===== src/rtl/xosera_pkg.sv =====
// rtl/xosera_pkg.sv - shared types and sizes for the copper memory arbiter
package xosera_pkg;

    localparam int COPMEM_AWIDTH = 10;

    typedef enum logic [2:0] {
        H_IDLE,
        H_RD_WAIT,
        H_RD_ADDR,
        H_RD_DATA,
        H_DONE
    } copmem_host_st_t;

endpackage


===== src/rtl/copmem_arbiter.sv =====
// rtl/copmem_arbiter.sv - copper/host arbiter for the dual-half copper program memory
module copmem_arbiter
    import xosera_pkg::*;
#(
    parameter int AWIDTH        = COPMEM_AWIDTH,
    parameter int HOST_MAX_WAIT = 4
) (
    input  logic              clk,
    input  logic              reset_i,
    input  logic              cop_rd_req_i,
    input  logic [AWIDTH-1:0] cop_rd_addr_i,
    output logic              cop_rd_grant_o,
    output logic              cop_rd_valid_o,
    output logic [31:0]       cop_rd_data_o,
    input  logic              host_req_i,
    input  logic              host_wr_i,
    input  logic [AWIDTH:0]   host_addr_i,
    input  logic [15:0]       host_data_i,
    output logic              host_ack_o,
    output logic [15:0]       host_data_o,
    output logic [AWIDTH-1:0] mem_rd_addr_o,
    input  logic [15:0]       mem_rd_even_i,
    input  logic [15:0]       mem_rd_odd_i,
    output logic              mem_wr_even_o,
    output logic              mem_wr_odd_o,
    output logic [AWIDTH-1:0] mem_wr_addr_o,
    output logic [15:0]       mem_wr_data_o
);

    localparam int CW = (HOST_MAX_WAIT > 0) ? $clog2(HOST_MAX_WAIT + 1) : 1;
    localparam logic [CW-1:0] WAIT_MAX = CW'(HOST_MAX_WAIT);

    copmem_host_st_t   hst_q, hst_d;
    logic [CW-1:0]     wait_cnt_q, wait_cnt_d;
    logic [AWIDTH:0]   haddr_q, haddr_d;
    logic              host_ack_q, host_ack_d;
    logic [15:0]       host_data_q, host_data_d;
    logic [AWIDTH-1:0] rd_addr_q, rd_addr_d;
    logic [1:0]        cop_vld_q, cop_vld_d;
    logic              wr_even_q, wr_even_d;
    logic              wr_odd_q, wr_odd_d;
    logic [AWIDTH-1:0] wr_addr_q, wr_addr_d;
    logic [15:0]       wr_data_q, wr_data_d;

    logic              host_grant;
    logic              cop_grant;
    logic [15:0]       rd_half;

    always_comb begin
        host_grant = (hst_q == H_RD_WAIT) && (!cop_rd_req_i || (wait_cnt_q == WAIT_MAX));
        cop_grant  = cop_rd_req_i && !host_grant;
        rd_half    = haddr_q[0] ? mem_rd_odd_i : mem_rd_even_i;
    end

    always_comb begin
        hst_d       = hst_q;
        wait_cnt_d  = wait_cnt_q;
        haddr_d     = haddr_q;
        host_ack_d  = 1'b0;
        host_data_d = host_data_q;
        rd_addr_d   = rd_addr_q;
        wr_even_d   = 1'b0;
        wr_odd_d    = 1'b0;
        wr_addr_d   = wr_addr_q;
        wr_data_d   = wr_data_q;
        cop_vld_d   = {cop_vld_q[0], cop_grant};

        // read address only moves on a grant, otherwise the last one is held
        if (host_grant) begin
            rd_addr_d = haddr_q[AWIDTH:1];
        end else if (cop_grant) begin
            rd_addr_d = cop_rd_addr_i;
        end

        case (hst_q)
            H_IDLE: begin
                if (host_req_i) begin
                    if (host_wr_i) begin
                        wr_even_d  = ~host_addr_i[0];
                        wr_odd_d   = host_addr_i[0];
                        wr_addr_d  = host_addr_i[AWIDTH:1];
                        wr_data_d  = host_data_i;
                        host_ack_d = 1'b1;
                        hst_d      = H_DONE;
                    end else begin
                        haddr_d = host_addr_i;
                        hst_d   = H_RD_WAIT;
                    end
                end
            end
            H_RD_WAIT: begin
                if (host_grant) begin
                    wait_cnt_d = '0;
                    hst_d      = H_RD_ADDR;
                end else if (wait_cnt_q != WAIT_MAX) begin
                    wait_cnt_d = wait_cnt_q + 1'b1;
                end
            end
            H_RD_ADDR: begin
                host_ack_d = 1'b1;
                hst_d      = H_RD_DATA;
            end
            H_RD_DATA: begin
                host_data_d = rd_half;
                hst_d       = H_DONE;
            end
            H_DONE: begin
                if (!host_req_i) begin
                    hst_d = H_IDLE;
                end
            end
            default: hst_d = H_IDLE;
        endcase
    end

    always_ff @(posedge clk) begin
        if (reset_i) begin
            hst_q       <= H_IDLE;
            wait_cnt_q  <= '0;
            haddr_q     <= '0;
            host_ack_q  <= 1'b0;
            host_data_q <= '0;
            rd_addr_q   <= '0;
            cop_vld_q   <= '0;
            wr_even_q   <= 1'b0;
            wr_odd_q    <= 1'b0;
            wr_addr_q   <= '0;
            wr_data_q   <= '0;
        end else begin
            hst_q       <= hst_d;
            wait_cnt_q  <= wait_cnt_d;
            haddr_q     <= haddr_d;
            host_ack_q  <= host_ack_d;
            host_data_q <= host_data_d;
            rd_addr_q   <= rd_addr_d;
            cop_vld_q   <= cop_vld_d;
            wr_even_q   <= wr_even_d;
            wr_odd_q    <= wr_odd_d;
            wr_addr_q   <= wr_addr_d;
            wr_data_q   <= wr_data_d;
        end
    end

    // read data is shown live in the ack cycle and held in host_data_q afterwards
    assign host_data_o    = (hst_q == H_RD_DATA) ? rd_half : host_data_q;
    assign host_ack_o     = host_ack_q;
    assign cop_rd_grant_o = cop_grant;
    assign cop_rd_valid_o = cop_vld_q[1];
    assign cop_rd_data_o  = {mem_rd_even_i, mem_rd_odd_i};
    assign mem_rd_addr_o  = rd_addr_q;
    assign mem_wr_even_o  = wr_even_q;
    assign mem_wr_odd_o   = wr_odd_q;
    assign mem_wr_addr_o  = wr_addr_q;
    assign mem_wr_data_o  = wr_data_q;

endmodule

===== config.mk =====
export PLATFORM = ihp-sg13g2
export DESIGN_NAME = copmem_arbiter
export DESIGN_NICKNAME = d
export VERILOG_FILES = /design/src/rtl/xosera_pkg.sv /design/src/rtl/copmem_arbiter.sv
export SDC_FILE = /design/constraint.sdc
export NUM_CORES = 1
export LEC_CHECK = 0
export ABC_AREA = 1
export BUFFER_PORTS_ARGS = -buffer_cell sg13g2_buf_2
export CAP_MARGIN = 10
export CORE_ASPECT_RATIO = 0.9
export CORE_MARGIN = 24
export CORE_UTILIZATION = 35
export DETAILED_ROUTE_END_ITERATION = 8
export PLACE_DENSITY = 0.65
export SKIP_CTS_REPAIR_TIMING = 1
export SYNTH_ARGS = -nofsm -noshare
export SYNTH_HDL_FRONTEND = slang
export SYNTH_SLANG_ARGS = --single-unit

===== constraint.sdc =====
create_clock -name clk -period 1.28 [get_ports clk]
set_input_delay 0.128 -clock clk [delete_from_list [all_inputs] [get_ports clk]]
set_output_delay 0.128 -clock clk [all_outputs]
set_load 0.01 [all_outputs]

== After elaboration in Yosys (flattened, before gate mapping) ==
Cells that the tools add are included.

* Add/sub/neg operators: 1
* Eq/ne operators: 9
* Multiplexer cells: 14
* Bitwise gates (word level): 4
* Reductions and logical operators: 13

{| class="wikitable"
|+ Operator list
! operator !! number
|-
| $mux W16 || 2
|-
| $mux W10 || 2
|-
| $mux W3 || 6
|-
| $pmux W3 S5 || 1
|-
| $reduce_and A3 Y1 || 3
|-
| $eq A3 B2 Y1 const B || 2
|-
| $eq A3 B3 Y1 const B || 2
|-
| $ne A2 B2 Y1 const B || 3
|-
| $not A1 Y1 || 4
|-
| $reduce_bool A2 Y1 || 2
|-
| $reduce_or A4 Y1 || 1
|-
| $add A3 B1 Y3 const B || 1
|-
| $eq A3 B1 Y1 const B || 1
|-
| $logic_not A3 Y1 || 1
|-
| $ne A3 B3 Y1 const B || 1
|-
| $logic_and A1 B1 Y1 || 2
|-
| $logic_not A1 Y1 || 2
|-
| $mux W1 || 2
|-
| $pmux W1 S2 || 1
|-
| $reduce_and A2 Y1 || 1
|-
| $logic_or A1 B1 Y1 || 1
|}

* Bits in registers: 74
* Bits of input ports: 74

== Logic depth before layout (Yosys ltp) ==
Gate-level depths: netlist (run 1).

* Depth in word-level cells: 7
* Gate-level depth with buffers: 8

== Worst setup path after synthesis (run 1) ==
No wires, ideal clock.

* Kind: reg-to-reg
* From: register hst_q[0]
* To: register wait_cnt_q[2]
* Setup time: 0.125 ns
* Arrival time: 0.857 ns
* Data required time: 1.155 ns
* Slack: 0.297 ns
* Cell stages (with the launch flop): 7
* Clock period less this slack: 0.983 ns
* Cell sequence: dfrbpq_1 -> inv_4 -> nor3_2 -> buf_8 -> nand3_1 -> and2_1 -> nor3_2

* Cells in the longest elaborated chain, start to end: 4
* Elaborated cells on any way between the ends: 5
* Classes of those cells: eq/ne: 1; mux: 1; reduce/logical: 3

{| class="wikitable"
|+ Ends and longest elaborated chain
! item !! RTL line !! text
|-
| start, declared || copmem_arbiter.sv:33 || <nowiki>copmem_host_st_t hst_q, hst_d;</nowiki>
|-
| start signal, assigned || copmem_arbiter.sv:130 || <nowiki>hst_q <= hst_d;</nowiki>
|-
| $eq A3 B1 Y1 (*) || copmem_arbiter.sv:50, copmem_arbiter.sv:75 ||
|-
| $logic_and A1 B1 Y1 || copmem_arbiter.sv:50 || <nowiki>host_grant = (hst_q == H_RD_WAIT) && (!cop_rd_req_i || (wait_cnt_q == WAIT_MAX));</nowiki>
|-
| $reduce_bool A2 Y1 (no line) || - ||
|-
| $reduce_and A2 Y1 (no line) || - ||
|-
| end signal, assigned || copmem_arbiter.sv:131 || <nowiki>wait_cnt_q <= wait_cnt_d;</nowiki>
|-
| end, declared || copmem_arbiter.sv:34 || <nowiki>logic [CW-1:0] wait_cnt_q, wait_cnt_d;</nowiki>
|}

Mark *: on every way between the ends. The rest lies on a longest branch, timed or not.
A chain may end at the register's enable or synchronous reset.

== Worst setup path after layout (run 1) ==
* From: register hst_q[0]
* To: output port host_data_o[3]

* Cells in the longest elaborated chain, start to end: 2

{| class="wikitable"
|+ Ends and longest elaborated chain
! item !! RTL line !! text
|-
| $eq A3 B2 Y1 || copmem_arbiter.sv:145 || <nowiki>assign host_data_o = (hst_q == H_RD_DATA) ? rd_half : host_data_q;</nowiki>
|-
| $mux W16 || - ||
|-
| end, declared || copmem_arbiter.sv:20 || <nowiki>output logic [15:0] host_data_o,</nowiki>
|}

Every way passes these cells.

==> impl_metrics.tcl, run 1 <==
set metrics [dict create \
    dp_hpwl_um 14400 \
    synth-compound-area-share_pct 6.49 \
    grt_max_degree 17 \
    start_util_pct 36.3 \
    fin_cells 724 \
    critPathKind "reg2out" \
    cts_num_sinks 74 \
    fmax_mhz 832 \
    drv_slew 0 \
    seqCellArea_um2 3630 \
    tritoncts "built" \
    drv_cap 0 \
    die_y_um 181 \
    tapcell.inserted 0 \
    yosys.area.top_type_share_pct 52.7 \
    hold_path_class "in2reg" \
    r2r_slack_ns 0.13 \
    ys_types 26 \
    drive_above_1_share_pct 28.2 \
    p_total_mw 6.95 \
    synthMuxAreaShare_pct 0 \
    finalCritPeriodShare_pct 93.9 \
    row_count 34 \
    ys_ff_latch 74 \
    drv_fanout 1 \
    arrival_ns 1.07 \
    placed_cell_area_um2 8710 \
    power_leakage_nw 633 \
    synth_top_area_cell "dfrbpq_1" \
    wl_per_cell_um 23.7 \
    fillers 1144 \
    fin_ws_ns 0.0780 \
    grt_overflow_total 0 \
    crit_path_frequent_cell "buf_4" \
    crit_path_max_fanout 8 \
    clkTransAtPathRegs_ns 0.03 \
    synthFlopType "dfrbpq_1" \
    numCtsBuffers 17 \
    coreArea_um2 18900 \
    required_ns 1.15 \
    setup_violations 0 \
    dieArea_um2 35400 \
    synth_xor_area_share_pct 0.422 \
    cpMaxStageDelayCell "dfrbpq_2" \
    hold_viol 0 \
    postRouteWirelength_um 17200 \
    synth_area_um2 6880 \
    cts-root-buf "buf_8" \
    firstDrtPassIters 4 \
    peakVddDrop_mv 26.8 \
    yosys.area_share.simple_pct 30.8 \
    fin_nets 794 \
    synth.most_common_cell "nor2_1" \
    antenna_left 0 \
    cts_buffer_depth 2 \
    grt_pass1_vias 3624 \
    vias 3545 \
    cpPeakStageDelay_ns 0.22 \
    die_w_um 196 \
    n_antenna_cell 0 \
    worst_slew_pin_slew_ns 0.201 \
    cp_cell_sequence "nand3_1, buf_4, inv_2, buf_4, nand2b_1, nand2_1, buf_2" \
    placed_cells 686 \
    slew_headroom_pct 92.0 \
    io_pins 163 \
    antenna_found_initial 0 \
    violations "fanout limit" \
    grt_usage_pct 6.37 \
    status "finished with violations" \
    end_kind "output port" \
    cts_max_level 4 \
    fin_area_um2 9670 \
    post-place-ws_ns 0.114 \
    path_buf_inv 4 \
    path_delay_family "buffers and inverters" \
    synth_seq_area_share_pct 52.7 \
    power.density_nw_per_um2 720 \
    yosysWarningCount 1 \
    place_congestion 0.641 \
    port_buffers 162 \
    postSynthCellCount 467 \
    synth_area_leaders "dfrbpq_1, nor2_1, nand2_1" \
    multi_input_area_um2 2590 \
    clk_latency_ns 0.29 \
    cp-start-kind "register" \
    final.min_clock_period_ns 1.20 \
    synth_comb_area_leader "simple AND/OR/NAND/NOR gates" \
    drcViolationCount 0 \
    skew_ns 0.00714 \
    area_growth_syn_to_layout_pct 40.5 \
    syn_area_per_cell_um2 14.7 \
    ys_top_cells_by_count "nor2_1, dfrbpq_1, nand2_1" \
    drt_iter0_drc 102 \
    vias_per_cell 4.90 \
    grt_setup_unrepaired "yes" \
    grt_first_pass_wirelength_um 25300 \
]
-- final timing paths --
kind	from	endpoint	cells past startpoint
max	hst_q[0]	host_data_o[3]	7
min	host_data_i[13]	mem_wr_data_o[13]	3
max reg2reg	hst_q[2]	mem_rd_addr_o[7]	8
min reg2reg	cop_vld_q[0]	cop_vld_q[1]	1
-- sequential cells by signal, indices dropped and copies added (netlist names) --
register	count
mem_wr_odd_o	1
host_ack_o	1
wait_cnt_q	3
host_data_q	16
mem_wr_data_o	16
hst_q	3
haddr_q	11
mem_rd_addr_o	10
mem_wr_even_o	1
cop_vld_q	2
mem_wr_addr_o	10
-- worst register-to-register path: cells and delay by family, from the launching register on --
| kind | cells | stage delay, ns |
|---|---|---|
| AND/OR/NAND/NOR | 5 | 0.44 |
| buffers and inverters | 3 | 0.40 |
| flip-flops | 1 | 0.20 |
-- where the power goes --
group	internal [mW]	switching, mW
Combinational	0.394	0.461
Sequential	3.39	0.0738
Clock	1.88	0.758
Total	5.66	1.29
-- cell usage in the layout (no fill, tap or decap) --
cell           instances
nand2b_1              32
dfrbpq_2               4
xnor2_1                1
nand3_1               16
nor3_2                 2
and3_1                 1
nand2_1               61
nor2_1                80
a21oi_1               31
buf_4                  4
dlygate4sd3_1          2
inv_2                  2
a22oi_1                1
tiehi                 74
nor2b_1               22
o21ai_1               17
nor2_2                 2
xor2_1                 1
buf_8                  3
inv_1                 26
buf_1                 43
nand4_1                1
and2_1                 1
dfrbpq_1              70
buf_2                168
buf_16                16
nor3_1                40
inv_4                  2
nand2_2                1
-- logic make-up after synthesis --
logic type | Yosys count
XOR/XNOR | 2
buffers and inverters | 82
AND/OR/NAND/NOR | 259
AO/OA/AOI/OAI | 49
other | 1
flip-flops | 74
-- metrics by stage --
| step | TNS (ns) | utilization (%) | hold slack [ns] |
|---|---|---|---|
| after detailed placement | 0 | 46.0 | 0.251 |
| after floorplan | 0 | - | 0.187 |
| after global placement | 0 | 46.0 | 0.252 |
| after global routing | -0.175 | 51.0 | 0.0000528 |
| final | 0 | 51.0 | 0.0200 |
| after CTS | -2.84 | 50.1 | -0.0455 |
-- metal layers --
metal	part of all wire, %	global-route usage [%]	wire length, µm	vias to the layer above
Metal4	1.7	0.0989	295	2
Metal2	49	14.1	8410	1543
Metal1	-	-	-	1948
Metal3	49	11.5	8450	52
Metal5	0.029	0	5	-
-- cell type report --
type	count	area share [%]
clock inverter	6	0.338
timing repair buffer	219	20.4
tie	74	5.56
multi-input combinational	310	26.8
sequential	74	37.6
clock buffer	17	7.75
inverter	24	1.50
Power figures use the tool's default switching activity.
==> inputs of run 2 (changes only) <==
--- a/config.mk
+++ b/config.mk
@@ -8,11 +8,11 @@
 export ABC_AREA = 1
 export BUFFER_PORTS_ARGS = -buffer_cell sg13g2_buf_2
 export CAP_MARGIN = 10
-export CORE_ASPECT_RATIO = 0.9
 export CORE_MARGIN = 24
-export CORE_UTILIZATION = 35
+export CORE_UTILIZATION = 41
 export DETAILED_ROUTE_END_ITERATION = 8
-export PLACE_DENSITY = 0.65
+export PLACE_DENSITY = 0.74
+export SETUP_SLACK_MARGIN = 0.5
 export SKIP_CTS_REPAIR_TIMING = 1
 export SYNTH_ARGS = -nofsm -noshare
 export SYNTH_HDL_FRONTEND = slang
==> run 2 against run 1 <==
The run still ends with fanout limit unresolved. Combinational power is 75% higher. Critical path depth up 1. Flip-flop and latch count unchanged. Maximum frequency decreased by 1.9%. Clock skew down 0.0018 ns. Wire length up 13%. Count of clock-buffer cells in the layout increased by 9. Global-route usage up 0.69 points. Power down 4.4%. Final area up 22%. Non-clock buffer count rose by 66. Critical path type unchanged. Largest cell class unchanged. Largest power group unchanged. Highest routed layer is now Metal4.
==> impl_metrics.tcl, run 2 (synthesis results as in run 1) <==
set metrics [dict create \
    grt_usage_pct 7.06 \
    cts_num_sinks 74 \
    power_leakage_nw 389 \
    layout_commonest_cell "buf_2" \
    grt_max_degree 17 \
    critPathKind "reg2out" \
    fillers 684 \
    coreArea_um2 16100 \
    arrival_ns 1.10 \
    cpMaxStageDelayCell "dfrbpq_2" \
    peakVddDrop_mv 10.3 \
    drcViolationCount 0 \
    drv_cap 0 \
    dieArea_um2 31500 \
    grt_overflow_total 0 \
    antenna_left 0 \
    fin_nets 860 \
    cp-startpoint "hst_q[2]" \
    antenna_found_initial 0 \
    reg2reg_to "mem_wr_data_o[2]" \
    hold_viol 0 \
    numCtsBuffers 17 \
    crit_path_max_fanout 8 \
    worst_slew_pin_slew_ns 0.234 \
    hold-worst-slack_ns 0.0358 \
    firstDrtPassIters 5 \
    row_count 33 \
    cp-endpoint "host_data_o[7]" \
    grt_setup_unrepaired "yes" \
    fmax_mhz 816 \
    cts_buffer_depth 2 \
    metal2_usage_pct 17.5 \
    violations "fanout limit" \
    postRouteWirelength_um 19300 \
    clk_latency_ns 0.33 \
    port_buffers 162 \
    reg2reg_depth 10 \
    place_congestion 0.640 \
    seqCellArea_um2 3670 \
    area_growth_syn_to_layout_pct 71.7 \
    end_kind "output port" \
    hold_path_class "in2reg" \
    status "finished with violations" \
    final_cell_mix "buf_2, tiehi, nor2_2" \
    grt.metal4_usage_pct 0 \
    grt_use_metal3_pct 11.4 \
    grt_pass1_vias 3706 \
    io_pins 163 \
    die_w_um 178 \
    vias_per_cell 4.86 \
    r2r_start "hst_q[2]" \
    drt_iter0_drc 247 \
    slew_headroom_pct 90.6 \
    final_core_util_pct 73.3 \
    cp_cell_sequence "inv_2, nand3_1, buf_4, inv_8, buf_8, nand2b_1, nand2_1, buf_2" \
    required_ns 1.15 \
    power.density_nw_per_um2 563 \
    clkTransAtPathRegs_ns 0.03 \
    setup_violations 0 \
    r2r_slack_ns 0.12 \
    start_util_pct 42.7 \
    drv_fanout 1 \
    wl_per_cell_um 24.2 \
    grt_first_pass_wirelength_um 24800 \
    drive_above_1_share_pct 50.8 \
    cpPeakStageDelay_ns 0.21 \
    tapcell.inserted 0 \
    die_y_um 178 \
    vias 3880 \
    multi_input_area_um2 3280 \
    dp_hpwl_um 14100 \
    final.min_clock_period_ns 1.23 \
    cts-root-buf "buf_4" \
    skew_ns 0.00530 \
    cts_max_level 4 \
    finalCritPeriodShare_pct 95.8 \
    drv_slew 0 \
    cp-start-kind "register" \
    grt.busiest_layer "Metal2" \
    n_antenna_cell 0 \
    tritoncts "built" \
]
[run 2: cell count changes in the layout (fill, tap and decap cells not counted), moves of 23 or more]
| cell | before | now |
|---|---|---|
| nor3_2 | 2 | 40 |
| nor2_1 | 80 | 18 |
| dlygate4sd3_1 | 2 | 28 |
| buf_8 | 3 | 50 |
| nor2_2 | 2 | 64 |
| dfrbpq_2 | 4 | 27 |
| nor3_1 | 40 | 2 |
| dfrbpq_1 | 70 | 47 |
[run 2: through the flow]
stage	setup slack, ns	area, µm²	TNS [ns]	instances	total power, mW
final	0.0544	11800	0	799	6.65
after global routing	-0.0367	11800	-0.305	799	6.90
after CTS	-0.191	9430	-2.26	719	6.04
after detailed placement	0.0848	8940	0	687	4.36
after global placement	0.157	8940	0	687	4.33
after floorplan	0.312	7820	0	540	4.08
[run 2: layout make-up]
type / count / share of cell area (%)
Clock buffer: 26 / 3.87
Clock inverter: 6 / 0.277
Inverter: 24 / 1.55
Multi-Input combinational cell: 310 / 27.8
Sequential cell: 74 / 31.1
Tie cell: 74 / 4.55
Timing Repair Buffer: 285 / 30.9
[run 2: worst min-delay path by stage]
stage	startpoint	to	slack (ns)	depth (start not counted)
after floorplan	host_addr_i[0]	mem_wr_even_o	0.18	1
after global placement	cop_vld_q[0]	cop_vld_q[1]	0.25	1
after detailed placement	cop_vld_q[0]	cop_vld_q[1]	0.25	1
after CTS	host_addr_i[0]	mem_wr_even_o	-0.07	2
after global routing	cop_rd_addr_i[3]	mem_rd_addr_o[3]	0.02	4
final	host_req_i	hst_q[2]	0.04	3
[run 2: worst max-delay path: cells and delay by family, from the launching register on]
family	cells	cell delay (ns)
AND/OR/NAND/NOR	3	0.20
flip-flops	1	0.21
buffers and inverters	5	0.35
[run 2: layer usage]
metal   share of wire, %  vias to the layer above  wire length (µm)
Metal1                 -                     2097                 -
Metal3                41                       85              7890
Metal2                57                     1698             11000
Metal5                 0                        -                 0
Metal4               2.1                        0               407
[run 2: power by group]
part | total (mW) | switching, mW | internal, mW
Combinational | 1.50 | 0.652 | 0.844
Clock | 1.66 | 0.628 | 1.03
Sequential | 3.49 | 0.0912 | 3.40
Total | 6.65 | 1.37 | 5.28
==> inputs of run 3 (changes only) <==
--- a/config.mk
+++ b/config.mk
@@ -12,6 +12,7 @@
 export CORE_UTILIZATION = 41
 export DETAILED_ROUTE_END_ITERATION = 8
 export PLACE_DENSITY = 0.74
+export REMOVE_ABC_BUFFERS = 1
 export SETUP_SLACK_MARGIN = 0.5
 export SKIP_CTS_REPAIR_TIMING = 1
 export SYNTH_ARGS = -nofsm -noshare
==> run 3 against run 2 <==
The flow still finishes with violations (fanout limit). Final area increased by 0.55%. Count of clock-buffer cells in the layout decreased by 9. Critical path depth unchanged. Register-to-register slack got worse by 0.03 ns. Clock skew about the same. Via count increased by 1.6%. Non-clock buffer count unchanged. Sequential share of layout area decreased by 0.14 points. Die area unchanged. Global-route usage about the same. Hold slack got worse by 0.0064 ns. Flip-flop and latch count unchanged. Critical endpoint is now host_data_o[3]. Largest power group unchanged.
==> impl_metrics.tcl, run 3 (synthesis results as in run 1) <==
set metrics [dict create \
    status "finished with violations" \
    violations "fanout limit" \
    cts_buffer_depth 2 \
    wl_per_cell_um 26.2 \
    arrival_ns 1.12 \
    layout_commonest_cell "buf_2" \
    p_clk_share_pct 24.3 \
    cp-endpoint "host_data_o[3]" \
    cp-startpoint "hst_q[2]" \
    tapcell.inserted 0 \
    end_kind "output port" \
    grt_setup_unrepaired "yes" \
    postRouteWirelength_um 20700 \
    clkTransAtPathRegs_ns 0.03 \
    setup_violations 0 \
    clk_latency_ns 0.34 \
    power.density_nw_per_um2 556 \
    coreArea_um2 16100 \
    fillers 666 \
    crit_path_max_fanout 8 \
    switching_power_mw 1.39 \
    slew_headroom_pct 89.8 \
    dp_hpwl_um 13800 \
    io_pins 163 \
    cp-start-kind "register" \
    die_w_um 178 \
    reg2reg_to "mem_wr_addr_o[6]" \
    tritoncts "built" \
    dieArea_um2 31500 \
    reg2reg_depth 9 \
    drive_above_1_share_pct 50.6 \
    port_buffers 162 \
    p_int_mw 5.22 \
    drv_fanout 1 \
    peakVddDrop_mv 6.28 \
    hold_viol 0 \
    grt_max_degree 17 \
    grt_overflow_total 0 \
    seqCellArea_um2 3680 \
    required_ns 1.15 \
    finalCritPeriodShare_pct 97.3 \
    drt_iter0_drc 191 \
    final_core_util_pct 73.7 \
    power_leakage_nw 394 \
    row_count 33 \
    multi_input_area_um2 3220 \
    fmax_mhz 803 \
    critPathKind "reg2out" \
    vias_per_cell 4.99 \
    switching_share_pct 21.0 \
    drcViolationCount 0 \
    r2r_start "hst_q[0]" \
    start_util_pct 42.7 \
    die_y_um 178 \
    r2r_slack_ns 0.09 \
    drv_cap 0 \
    n_antenna_cell 0 \
    grt_first_pass_wirelength_um 24200 \
    drv_slew 0 \
    fin_nets 860 \
    place_congestion 0.557 \
    cts_num_sinks 74 \
    cts_max_level 4 \
    hold-worst-slack_ns 0.0294 \
    cts-root-buf "buf_4" \
    antenna_found_initial 0 \
    vias 3941 \
    numCtsBuffers 17 \
    skew_ns 0.00498 \
    firstDrtPassIters 5 \
    antenna_left 0 \
    combPwrFrac_pct 22.8 \
    hold_path_class "in2reg" \
    final_cell_mix "buf_2, tiehi, buf_8" \
    worst_slew_pin_slew_ns 0.255 \
    p_seq_share_pct 52.8 \
    grt_usage_pct 7.02 \
    area_growth_syn_to_layout_pct 72.6 \
    final.min_clock_period_ns 1.25 \
    grt_pass1_vias 3601 \
]
[run 3: cell types whose count changed in the layout (fill, tap and decap cells not counted), sizes merged]
cell / before / now
buf: 283 / 273
dlygate4sd3: 28 / 29
[run 3: critical path, stage by stage, from the launching register on]
cell and delay, ns:
dfrbpq_2 0.20, inv_2 0.03, nand3_1 0.08, buf_2 0.12, buf_8 0.09, buf_16 0.08
nand2_2 0.04, nand2_1 0.05, buf_2 0.09
[run 3: cell type report]
type	count	share of cell area, %
clock buffer	17	3.30
sequential	74	31.0
clock inverter	6	0.275
tie	74	4.52
multi-input combinational	310	27.1
timing repair buffer	285	32.3
inverter	24	1.57
[run 3: stage by stage]
| stage | setup slack [ns] | cell area, µm² | TNS, ns | power, mW | cells |
|---|---|---|---|---|---|
| CTS | -0.190 | 9130 | -2.59 | 5.86 | 711 |
| finish | 0.0340 | 11900 | 0 | 6.61 | 790 |
| detailed placement | 0.0881 | 8700 | 0 | 4.29 | 688 |
| floorplan | -0.221 | 6900 | -6.23 | 3.87 | 482 |
| global route | -0.0984 | 11900 | -1.06 | 6.85 | 790 |
| global placement | 0.142 | 8700 | 0 | 4.27 | 688 |
[run 3: power groups by stage]
stage | clock network [mW] | logic [mW] | registers [mW]
3_3_place_gp | 0 | 0.794 | 3.47
3_5_place_dp | 0 | 0.813 | 3.48
6_report | 1.61 | 1.51 | 3.49
2_1_floorplan | 0 | 0.366 | 3.51
5_1_grt | 1.73 | 1.62 | 3.50
4_1_cts | 1.60 | 0.817 | 3.45
[run 3: worst min path at each step]
stage	start	to	slack (ns)	depth (start not counted)
after detailed placement	cop_vld_q[0]	cop_vld_q[1]	0.25	1
after global routing	host_req_i	hst_q[2]	0.001	3
after CTS	host_addr_i[0]	mem_wr_even_o	-0.08	2
final	cop_rd_addr_i[8]	mem_rd_addr_o[8]	0.03	4
after floorplan	reset_i	host_data_q[0]	0.18	1
after global placement	cop_vld_q[0]	cop_vld_q[1]	0.25	1
[run 3: routing by layer]
| metal | vias to the layer above | GRT usage [%] | wire, µm |
|---|---|---|---|
| Metal1 | 2083 | - | - |
| Metal2 | 1756 | 19.0 | 12700 |
| Metal3 | 102 | 10.1 | 7360 |
| Metal4 | 0 | 0 | 632 |
| Metal5 | - | 0 | 0 |
